$ cat src/rtl/sudoku_uart_tx_if.sv
// Producer-side byte handshake for the Bluetooth UART transmitter.
// A byte moves on any clock edge where data_valid and data_ready are both high.
interface sudoku_uart_tx_if;
  logic [7:0] data_in;
  logic       data_valid;
  logic       data_ready;

  modport master (output data_in, output data_valid, input data_ready);
  modport slave  (input data_in, input data_valid, output data_ready);
endinterface

$ cat src/rtl/sudoku_uart_tx.sv
// Bluetooth UART transmitter: byte FIFO feeding an 8N1, LSB-first serialiser on an idle-high line.
// Define UART_TX_PARITY_EN to insert an even-parity bit between the data bits and the stop bit.
module sudoku_uart_tx #(
  parameter int unsigned CLKS_PER_BIT = 10417,
  parameter int unsigned FIFO_DEPTH   = 4
) (
  input  logic                          CLK,
  input  logic                          RST,
  sudoku_uart_tx_if.slave               in_if,
  output logic                          tx_out,
  output logic                          tx_busy,
  output logic [$clog2(FIFO_DEPTH):0]   fifo_count
);

  localparam int unsigned AW   = $clog2(FIFO_DEPTH);
  localparam int unsigned CNTW = AW + 1;
  localparam int unsigned CW   = $clog2(CLKS_PER_BIT);
  localparam logic [CW-1:0]   BAUD_LAST = CW'(CLKS_PER_BIT - 1);
  localparam logic [CNTW-1:0] FULL      = CNTW'(FIFO_DEPTH);

  typedef enum logic [2:0] {
    IDLE,
    START,
    DATA,
`ifdef UART_TX_PARITY_EN
    PARITY,
`endif
    STOP
  } state_t;

  state_t          state_q, state_d;
  logic [CW-1:0]   baud_q, baud_d;
  logic [2:0]      bit_q, bit_d;
  logic [7:0]      shift_q, shift_d;
  logic            tx_q, tx_d;
  logic [7:0]      mem_q [FIFO_DEPTH];
  logic [7:0]      mem_d [FIFO_DEPTH];
  logic [AW-1:0]   wr_q, wr_d;
  logic [AW-1:0]   rd_q, rd_d;
  logic [CNTW-1:0] count_q, count_d;
`ifdef UART_TX_PARITY_EN
  logic            parity_q, parity_d;
`endif

  logic       push;
  logic       pop;
  logic       baud_last;
  logic [7:0] head;

  assign in_if.data_ready = (count_q != FULL);
  assign push       = in_if.data_valid && in_if.data_ready;
  assign head       = mem_q[rd_q];
  assign baud_last  = (baud_q == BAUD_LAST);
  assign tx_out     = tx_q;
  assign tx_busy    = (state_q != IDLE) || (count_q != '0);
  assign fifo_count = count_q;

  always_comb begin
    state_d = state_q;
    baud_d  = '0;
    bit_d   = bit_q;
    shift_d = shift_q;
    tx_d    = tx_q;
    mem_d   = mem_q;
    wr_d    = wr_q;
    rd_d    = rd_q;
    count_d = count_q;
    pop     = 1'b0;
`ifdef UART_TX_PARITY_EN
    parity_d = parity_q;
`endif

    // Every state change happens on terminal count (or from IDLE at count 0),
    // so the counter only needs to free-run and wrap outside IDLE.
    if (state_q != IDLE && !baud_last) baud_d = baud_q + 1'b1;

    case (state_q)
      IDLE: begin
        tx_d = 1'b1;
        if (count_q != '0) begin
          pop     = 1'b1;
          state_d = START;
          tx_d    = 1'b0;
        end
      end
      START: begin
        if (baud_last) begin
          state_d = DATA;
          tx_d    = shift_q[0];
        end
      end
      DATA: begin
        if (baud_last) begin
          shift_d = {1'b0, shift_q[7:1]};
          bit_d   = bit_q + 3'd1;
          if (bit_q == 3'd7) begin
`ifdef UART_TX_PARITY_EN
            state_d = PARITY;
            tx_d    = parity_q;
`else
            state_d = STOP;
            tx_d    = 1'b1;
`endif
          end else begin
            tx_d = shift_q[1];
          end
        end
      end
`ifdef UART_TX_PARITY_EN
      PARITY: begin
        if (baud_last) begin
          state_d = STOP;
          tx_d    = 1'b1;
        end
      end
`endif
      STOP: begin
        if (baud_last) begin
          if (count_q != '0) begin
            pop     = 1'b1;
            state_d = START;
            tx_d    = 1'b0;
          end else begin
            state_d = IDLE;
            tx_d    = 1'b1;
          end
        end
      end
      default: begin
        state_d = IDLE;
        tx_d    = 1'b1;
      end
    endcase

    // IDLE and STOP share the same head-of-queue load.
    if (pop) begin
      shift_d = head;
      bit_d   = '0;
      rd_d    = rd_q + 1'b1;
`ifdef UART_TX_PARITY_EN
      parity_d = ^head;
`endif
    end

    if (push) begin
      mem_d[wr_q] = in_if.data_in;
      wr_d        = wr_q + 1'b1;
    end

    case ({push, pop})
      2'b10:   count_d = count_q + 1'b1;
      2'b01:   count_d = count_q - 1'b1;
      default: count_d = count_q;
    endcase
  end

  always_ff @(posedge CLK) begin
    if (RST) begin
      state_q <= IDLE;
      baud_q  <= '0;
      bit_q   <= '0;
      shift_q <= '0;
      tx_q    <= 1'b1;
      wr_q    <= '0;
      rd_q    <= '0;
      count_q <= '0;
`ifdef UART_TX_PARITY_EN
      parity_q <= 1'b0;
`endif
    end else begin
      state_q <= state_d;
      baud_q  <= baud_d;
      bit_q   <= bit_d;
      shift_q <= shift_d;
      tx_q    <= tx_d;
      wr_q    <= wr_d;
      rd_q    <= rd_d;
      count_q <= count_d;
`ifdef UART_TX_PARITY_EN
      parity_q <= parity_d;
`endif
    end
  end

  // Storage needs no reset: cleared pointers make stale entries unreachable.
  always_ff @(posedge CLK) begin
    mem_q <= mem_d;
  end

endmodule

$ cat src/flat_wrapper.sv
// flat-port wrapper written by rule: the top's interface ports become plain ports
module sudoku_uart_tx_flat 
#(
  parameter int unsigned CLKS_PER_BIT = 10417,
  parameter int unsigned FIFO_DEPTH   = 4
)
  (CLK, RST, tx_out, tx_busy, fifo_count, in_if_data_in, in_if_data_valid, in_if_data_ready);
  sudoku_uart_tx_if in_if_i ();
  input  logic CLK;
  input  logic RST;
  output logic tx_out;
  output logic tx_busy;
  output logic [$clog2(FIFO_DEPTH):0] fifo_count;
  input wire logic [$bits(in_if_i.data_in)-1:0] in_if_data_in;
  input wire logic [$bits(in_if_i.data_valid)-1:0] in_if_data_valid;
  output wire logic [$bits(in_if_i.data_ready)-1:0] in_if_data_ready;
  assign in_if_i.data_in = in_if_data_in;
  assign in_if_i.data_valid = in_if_data_valid;
  assign in_if_data_ready = in_if_i.data_ready;
  sudoku_uart_tx #(.CLKS_PER_BIT(CLKS_PER_BIT), .FIFO_DEPTH(FIFO_DEPTH)) u_core (.CLK(CLK), .RST(RST), .in_if(in_if_i), .tx_out(tx_out), .tx_busy(tx_busy), .fifo_count(fifo_count));
endmodule
$ cat config.mk
export PLATFORM = ihp-sg13g2
export DESIGN_NAME = sudoku_uart_tx_flat
export DESIGN_NICKNAME = d
export VERILOG_FILES = /design/src/rtl/sudoku_uart_tx_if.sv /design/src/rtl/sudoku_uart_tx.sv /design/src/flat_wrapper.sv
export SDC_FILE = /design/constraint.sdc
export NUM_CORES = 1
export LEC_CHECK = 0
export ABC_AREA = 1
export BUFFER_PORTS_ARGS = -buffer_cell sg13g2_buf_2
export CAP_MARGIN = 20
export CORE_UTILIZATION = 40
export CTS_CLUSTER_DIAMETER = 150
export DETAILED_ROUTE_END_ITERATION = 7
export REMOVE_ABC_BUFFERS = 1
export SYNTH_ARGS = -nofsm -noshare
export SYNTH_HDL_FRONTEND = slang
export SYNTH_SLANG_ARGS = --single-unit
$ cat constraint.sdc
create_clock -name CLK -period 2.3 [get_ports CLK]
set_clock_uncertainty 0.05 [all_clocks]
set_input_delay 0.345 -clock CLK [delete_from_list [all_inputs] [get_ports CLK]]
set_output_delay 0.345 -clock CLK [all_outputs]
set_load 0.01 [all_outputs]
; Yosys cells after proc, flatten, opt, wreduce, memory -nomap -nowiden
; Cells that the tools add are included.
[op_classes]
add_sub_neg = 6
n_mul = 0
div_mod_pow = 0
order_cmp = 3
eq_ne = 13
shift = 0
muxes = 26
n_bitwise = 3
reduce_logical = 17
[op_table]
columns = operator, count
row1 = 2-to-1 mux 8 bit, 6
row2 = bitwise mux 32 bit, 1
row3 = binary-select mux 8 bit (select 2 bit), 1
row4 = demux 8 bit (select 2 bit), 1
row5 = 2-to-1 mux 3 bit, 5
row6 = "adder 14 x 1 -> 14 bit, second input constant", 1
row7 = "== test 14 bit, second input constant", 1
row8 = one-hot mux 3 bit (4 select lines), 1
row9 = "inequality test 2 x 1 -> 1 bit, second input constant", 5
row10 = 2-to-1 mux 1 bit, 8
row11 = "adder 3 x 1 -> 3 bit, second input constant", 2
row12 = "== test 3 x 2 -> 1 bit, second input constant", 2
row13 = "greater-or-equal comparator 3 bit, second input constant", 2
row14 = NOT 2 -> 3 bit, 2
row15 = one-hot mux 3 bit (2 select lines), 1
row16 = nonzero test 2 bit, 3
row17 = nonzero test 3 bit, 2
row18 = AND reduction 5 bit, 1
row19 = "adder 2 x 1 -> 2 bit, second input constant", 2
row20 = one-hot mux 1 bit (4 select lines), 1
row21 = AND reduction 2 bit, 2
row22 = OR reduction 2 bit, 2
row23 = "== test 3 x 1 -> 1 bit, second input constant", 1
row24 = "== test 3 bit, second input constant", 1
row25 = other kinds (12), 14
[totals]
regBits = 68
latchBits = 0
mem_bits_rw = 0
mem_bits_ro = 0
inputBits = 11
mem_count = 0

; Depth between registers and ports, before layout
; Gate-level depths: netlist of the first run.
[depth]
depth_word = 6
ltp_mapped = 10

; Worst setup path before layout of the first run
; OpenSTA, ideal clock, no wires.
[synth_timing]
path_type = register to register
from = reg u_core.baud_q[0]
to = reg u_core.baud_q[13]
setup_ns = 0.119
arrival_ns = 1.007
required_time_ns = 2.131
setup_slack_ns = 1.124
path_stages_with_launch = 8
n_path_buf = 0
period_less_slack_ns = 1.176
cell_sequence = dfrbpq_1 nand3_1 nor3_2 nand4_1 nor3_2 nand3_1 nand2b_2 nor2b_2
[synth_via]
elab_chain_cells = 5
[synth_lines]
columns = element, line
row1 = from (decl), sudoku_uart_tx.sv:32  ; logic [CW-1:0] baud_q, baud_d;
row2 = from (signal assigned), sudoku_uart_tx.sv:172  ; baud_q <= baud_d;
row3 = branches (longest 5 deep; another with adder 14 x 1 -> 14 bit), --
; Parallel ways; which one is timed is not known.
; A chain may end at the register's enable or synchronous reset.

; Final worst setup path of the first run
[layout_timing]
from = reg u_core.count_q[0], in the netlist u_core.fifo_count[0]
to = reg u_core.mem_q[25] (netlist bit)
[layout_via]
elab_chain_cells = 2
[layout_lines]
columns = element, line
row1 = from (decl), sudoku_uart_tx.sv:40  ; logic [CNTW-1:0] count_q, count_d;
row2 = from (signal assigned), sudoku_uart_tx.sv:178  ; count_q <= count_d;
row3 = inequality test 3 bit, sudoku_uart_tx.sv:50  ; assign in_if.data_ready = (count_q != FULL);
row4 = logical AND 1 bit, sudoku_uart_tx.sv:51  ; assign push = in_if.data_valid && in_if.data_ready;
row5 = to (signal assigned), sudoku_uart_tx.sv:187  ; mem_q <= mem_d;
row6 = to (decl), sudoku_uart_tx.sv:36  ; logic [7:0] mem_q [FIFO_DEPTH];
; Every way passes these cells.

==> metrics, run 1 <==
layout overhead on the synthesized area 19.1%; CTS Sinks 67; DRT antenna net count 0; Port-buffer cells 16; max-fanout violation count 1; commonest cells after routing, fill and taps aside 67 x dfrbpq_1, 67 x tiehi, 55 x nand2_1, 55 x inv_1, 50 x o21ai_1; Root Buffer buf_4; RSZ-0062 raised after global routing false; sequential share of the synthesized area a little under three fifths; n_taps 0; Mapped Area 5860 sq um; CP Data Required Time ~2500 ps; Final Wtd Congestion 0.463; total CTS buffers 17; Setup TNS Final 0 ps; hold path start RST; Routed wire per std cell between 15 and 20 um; H-tree depth 4; TritonCTS clock tree built; Gate Count Post-Synth ~370; GR Overflow Total 0; vias in the first global route approximately 2700; Chip Height ~160 um; HP Class primary input to flop; uppermost layer routed Metal4; number of setup buffers added after CTS 0; Metal4 WL 73 um; drt pass-1 iters 4; drt first-iter violations roughly 160; Nets a little under 500; wire length on Metal2 4740 um; post-synthesis average cell area 15.8 sq um; critical path type flop to flop; DIE WIDTH about 160 um; Setup-failing EPs final 0; Clock Latency Late Sink roughly 330 ps; worst hold slack 136 ps; crit end category flop; row cnt 31; peak supply drop about 7000 uV; Final Hold Viols 0; pin count of the biggest net entering global routing 17; Initial Util 41.5%; Tot GR Track Use 5.55%; antenna violations before repair 0; Crit. Startpoint u_core.fifo_count[0]$_SDFFE_PP0P_; via-per-instance ratio ~5.3; final WL about 9000 um; final period utilization between 60% and 70%; Post-DP HPWL a little under 7000 um; core area 14100 sq um; LEAKAGE roughly 470 nW; fin crit period ~1500 ps; clk buf depth 2; Slew @ Worst Pin 211 ps; share of post-route cells with drive strength above 1 between 10 and 15%; startpoint class of the critical path flop; CTS resizes 0; # diodes 0; #FFs+latches synth 67; Remaining DRCs 0; Max-slew headroom about nine tenths; I/O pin count 17; PwrDens ~550 nW/um^2; CP Max Fanout 8; die area ~24000 sq um; via count between 2000 and 3000; Metal3 wire length about 4300 um; Worst EP arrival 1660 ps; failing checks fanout limit; first-pass GRT wire length 15300 um; Yosys warning count 1; Peak Freq ~0.66 GHz; max_cap viols 0; Critical R2R Launch u_core.fifo_count[0]$_SDFFE_PP0P_; clk slew on worst S/H paths about 30 ps; hold_buf cts 0; fin. max-slew vios 0; status finished, violations left; Synth cell types 26
## cells by family after synthesis
| group | Yosys count | share of synthesized area, % |
|---|---|---|
| XOR/XNOR | 3 | 0.743 |
| flip-flops | 67 | 56.0 |
| AND/OR/NAND/NOR | 148 | 21.2 |
| AO/OA/AOI/OAI | 89 | 14.0 |
| buffers and inverters | 56 | 5.82 |
| multiplexers | 7 | 2.17 |
| other | 1 | 0.124 |
## report_power, final
group | total (mW) | internal (mW) | switching (mW)
registers | 2.22 | 2.08 | 0.137
logic | 0.774 | 0.309 | 0.465
clock network | 0.880 | 0.541 | 0.338
## state kept, by name, summed over array words and instances (netlist names)
signal             cells
u_core.baud_q         14
u_core.bit_q           3
u_core.fifo_count      3
u_core.mem_q          32
u_core.rd_q            2
u_core.shift_q         8
u_core.state_q         2
u_core.tx_out          1
u_core.wr_q            2
## area by class of cell
cell class                 count  area, sq um
tie                           67          486
sequential                    67         3280
multi-input combinational    247         2230
clock buffer                  17          392
fill                         842         7140
inverter                      44          243
clock inverter                13         70.8
timing repair buffer          34          276
## layer usage
metal   vias to the layer above  GRT usage [%]
Metal5                        -              0
Metal4                        0              0
Metal3                       16           9.51
Metal2                     1153           13.0
Metal1                     1432              -
## worst max-delay path: stages, from the launching register on
cell      delay [ps]
dfrbpq_1         200
nor2_1           160
nand2_1          100
nand2_1          110
inv_1            110
nand3_1           90
buf_1            180
buf_1            230
nand2_1           90
o21ai_1           50
## cell usage after synthesis, drive strengths merged
cell type / instances / area [sq um]
dfrbpq: 67 / 3280
nand2: 60 / 454
o21ai: 50 / 454
inv: 44 / 243
nor2: 39 / 298
a21oi: 36 / 327
nor3: 18 / 185
nand3: 15 / 136
buf: 12 / 98.0
mux2: 7 / 127
nand2b: 7 / 68.9
nand4: 4 / 43.5
a21o: 3 / 38.1
and2: 2 / 18.1
xor2: 2 / 29.0
and3: 1 / 12.7
nand3b: 1 / 12.7
nor2b: 1 / 12.7
tiehi: 1 / 7.26
xnor2: 1 / 14.5
## worst paths after layout
check / end / depth (start not counted) / slack (ps)
setup reg to reg: u_core.mem_q[25]$_DFFE_PP_ / 9 / 790
hold reg to reg: u_core.mem_q[22]$_DFFE_PP_ / 2 / 240
hold / removal: u_core.fifo_count[1]$_SDFFE_PP0P_ / 2 / 140
setup / recovery: u_core.mem_q[25]$_DFFE_PP_ / 9 / 790
## stage by stage
step	instances	setup slack (ps)	total power, mW	cell area [sq um]	utilization [%]
after floorplan	425	1040	2.76	6240	-
after global placement	459	834	2.99	6520	46.2
after detailed placement	459	828	3.01	6520	46.2
after CTS	489	804	3.90	6980	49.4
after global routing	489	594	4.10	6980	49.4
final	489	790	3.87	6980	49.4
Note: power is estimated with default switching activity, not from simulation.
==> run 2, diff against run 1 <==
==> constraint.sdc (replaced) <==
create_clock -name CLK -period 1.5 [get_ports CLK]
set_clock_uncertainty 0.05 [all_clocks]
set_input_delay 0.225 -clock CLK [delete_from_list [all_inputs] [get_ports CLK]]
set_output_delay 0.225 -clock CLK [all_outputs]
set_load 0.01 [all_outputs]
==> metrics, run 2 (same netlist as run 1, synthesis figures left out) <==
Finished Cell Area between 7000 and 8000 sq um; clk buf depth 2; CP Max Fanout 5; Register-to-Register Setup Slack about 160 ps; clk slew on worst S/H paths ~30 ps; I/O pin count 17; Worst Slack Setup Final 157 ps; Worst EP arrival around 1500 ps; critical path type flop to flop; via-per-instance ratio ~5.3; via count ~2600; Setup-failing EPs final 0; Routed wire per std cell roughly 18 um; ordered cell list for the critical path nand3_1 -> nor3_2 -> nand4_1 -> nor3_2 -> nand3_1 -> nand2b_2 -> nor2b_2; HP Class primary input to flop; Port-buffer cells 16; PwrDens roughly 850 nW/um^2; DRT antenna net count 0; commonest cells after routing, fill and taps aside 67 x dfrbpq_1, 67 x tiehi, 55 x nand2_1, 55 x inv_1, 50 x o21ai_1; Root Buffer buf_4; post-layout util around half; Initial Util 41.5%; core area between 10000 and 15000 sq um; hold_buf cts 0; Multi-input gate area between 2000 and 2500 sq um; status finished, violations left; Largest regs u_core.mem_q (32), u_core.baud_q (14), u_core.shift_q (8); Reg with most FFs u_core.mem_q; Max stage delay on crit path ~220 ps; Max-slew headroom between 90 and 100%; max_cap viols 0; vias in the first global route approximately 2700; H-tree depth 4; CP Data Required Time between 1500 and 2000 ps; Slew @ Worst Pin 210 ps; Setup TNS Final 0 ps; Chip Height between 150 and 200 um; fin. max-slew vios 0; pin count of the biggest net entering global routing 17; Nets approximately 500; FF+latch area approximately 3300 sq um; dpl ws between 100 and 150 ps; peak supply drop between 15000 and 20000 uV; delay-heaviest family, CP simple AND/OR/NAND/NOR gates; Slowest-stage cell, CP dfrbpq_1; final period utilization approximately nine tenths; max FFs per register 32; # fillers between 800 and 900; Clock Latency Late Sink approximately 330 ps; TritonCTS clock tree built; drt first-iter violations 58; FF-to-FF path depth 7; Total Power approximately 6.0 mW; Post-DP HPWL 6670 um; antenna violations before repair 0; # diodes 0; fin crit period 1340 ps; CTS Sinks between 60 and 70; Placed Area about 6500 sq um; DIE WIDTH about 160 um; layout overhead on the synthesized area 20.0%; first-pass GRT wire length between 10000 and 15000 um; Peak Freq 0.744 GHz; Final Hold Viols 0; crit end category flop; Tot GR Track Use 5.42%; GR Overflow Total 0; row cnt 31; Hold Path Stages 2; startpoint class of the critical path flop; cell count along the critical path 7; share of post-route cells with drive strength above 1 approximately 11%; final WL 9010 um; Remaining DRCs 0; Final Wtd Congestion about 0.46; die area between 20000 and 25000 sq um; failing checks fanout limit; Critical path buffers and inverters 0; n_taps 0; max-fanout violation count 1; LEAKAGE 471 nW; total CTS buffers 17; drt pass-1 iters 4
==> run 2: changes by cell type in the layout (fill, tap and decap cells not counted) <==
cell	change
buf_1	-2
buf_2	+5
buf_8	+1
==> run 2: worst paths after layout <==
check                                               startpoint                           endpoint
worst min register to register  u_core.shift_q[0]$_SDFFE_PP0P_     u_core.shift_q[0]$_SDFFE_PP0P_
worst max-delay path               u_core.baud_q[0]$_SDFF_PP0_       u_core.baud_q[13]$_SDFF_PP0_
worst max register to register     u_core.baud_q[0]$_SDFF_PP0_       u_core.baud_q[13]$_SDFF_PP0_
worst min-delay path                                       RST  u_core.fifo_count[1]$_SDFFE_PP0P_
==> run 2: metal layers <==
metal	wire length, um	track usage (%)
Metal2	4780	12.7
Metal3	4130	9.34
Metal4	98	0
Metal5	0	0
==> run 2: timing repair <==
item | 4_1_cts | 5_1_grt
setup buffers | 0 | 3
setup endpoints to repair | 0 | 2
gates resized for setup | 0 | 1
==> run 2: report_power, final <==
part | internal [mW] | total, mW | switching, mW
registers | 3.19 | 3.40 | 0.207
logic | 0.505 | 1.24 | 0.736
clock network | 0.828 | 1.34 | 0.514
==> run 2: area by class of cell <==
| class | count | share of cell area [%] |
|---|---|---|
| clock buffer | 17 | 5.57 |
| multi-input combinational | 247 | 31.7 |
| inverter | 44 | 3.46 |
| sequential | 67 | 46.7 |
| timing repair buffer | 38 | 4.69 |
| tie | 67 | 6.91 |
| clock inverter | 13 | 1.01 |
==> run 2: through the flow <==
| stage | std cells | hold slack, ps |
|---|---|---|
| 6_report | 493 | 35.4 |
| 5_1_grt | 493 | 25.5 |
| 4_1_cts | 490 | 30.8 |
| 3_5_place_dp | 460 | 229 |
| 3_3_place_gp | 460 | 226 |
| 2_1_floorplan | 425 | 215 |
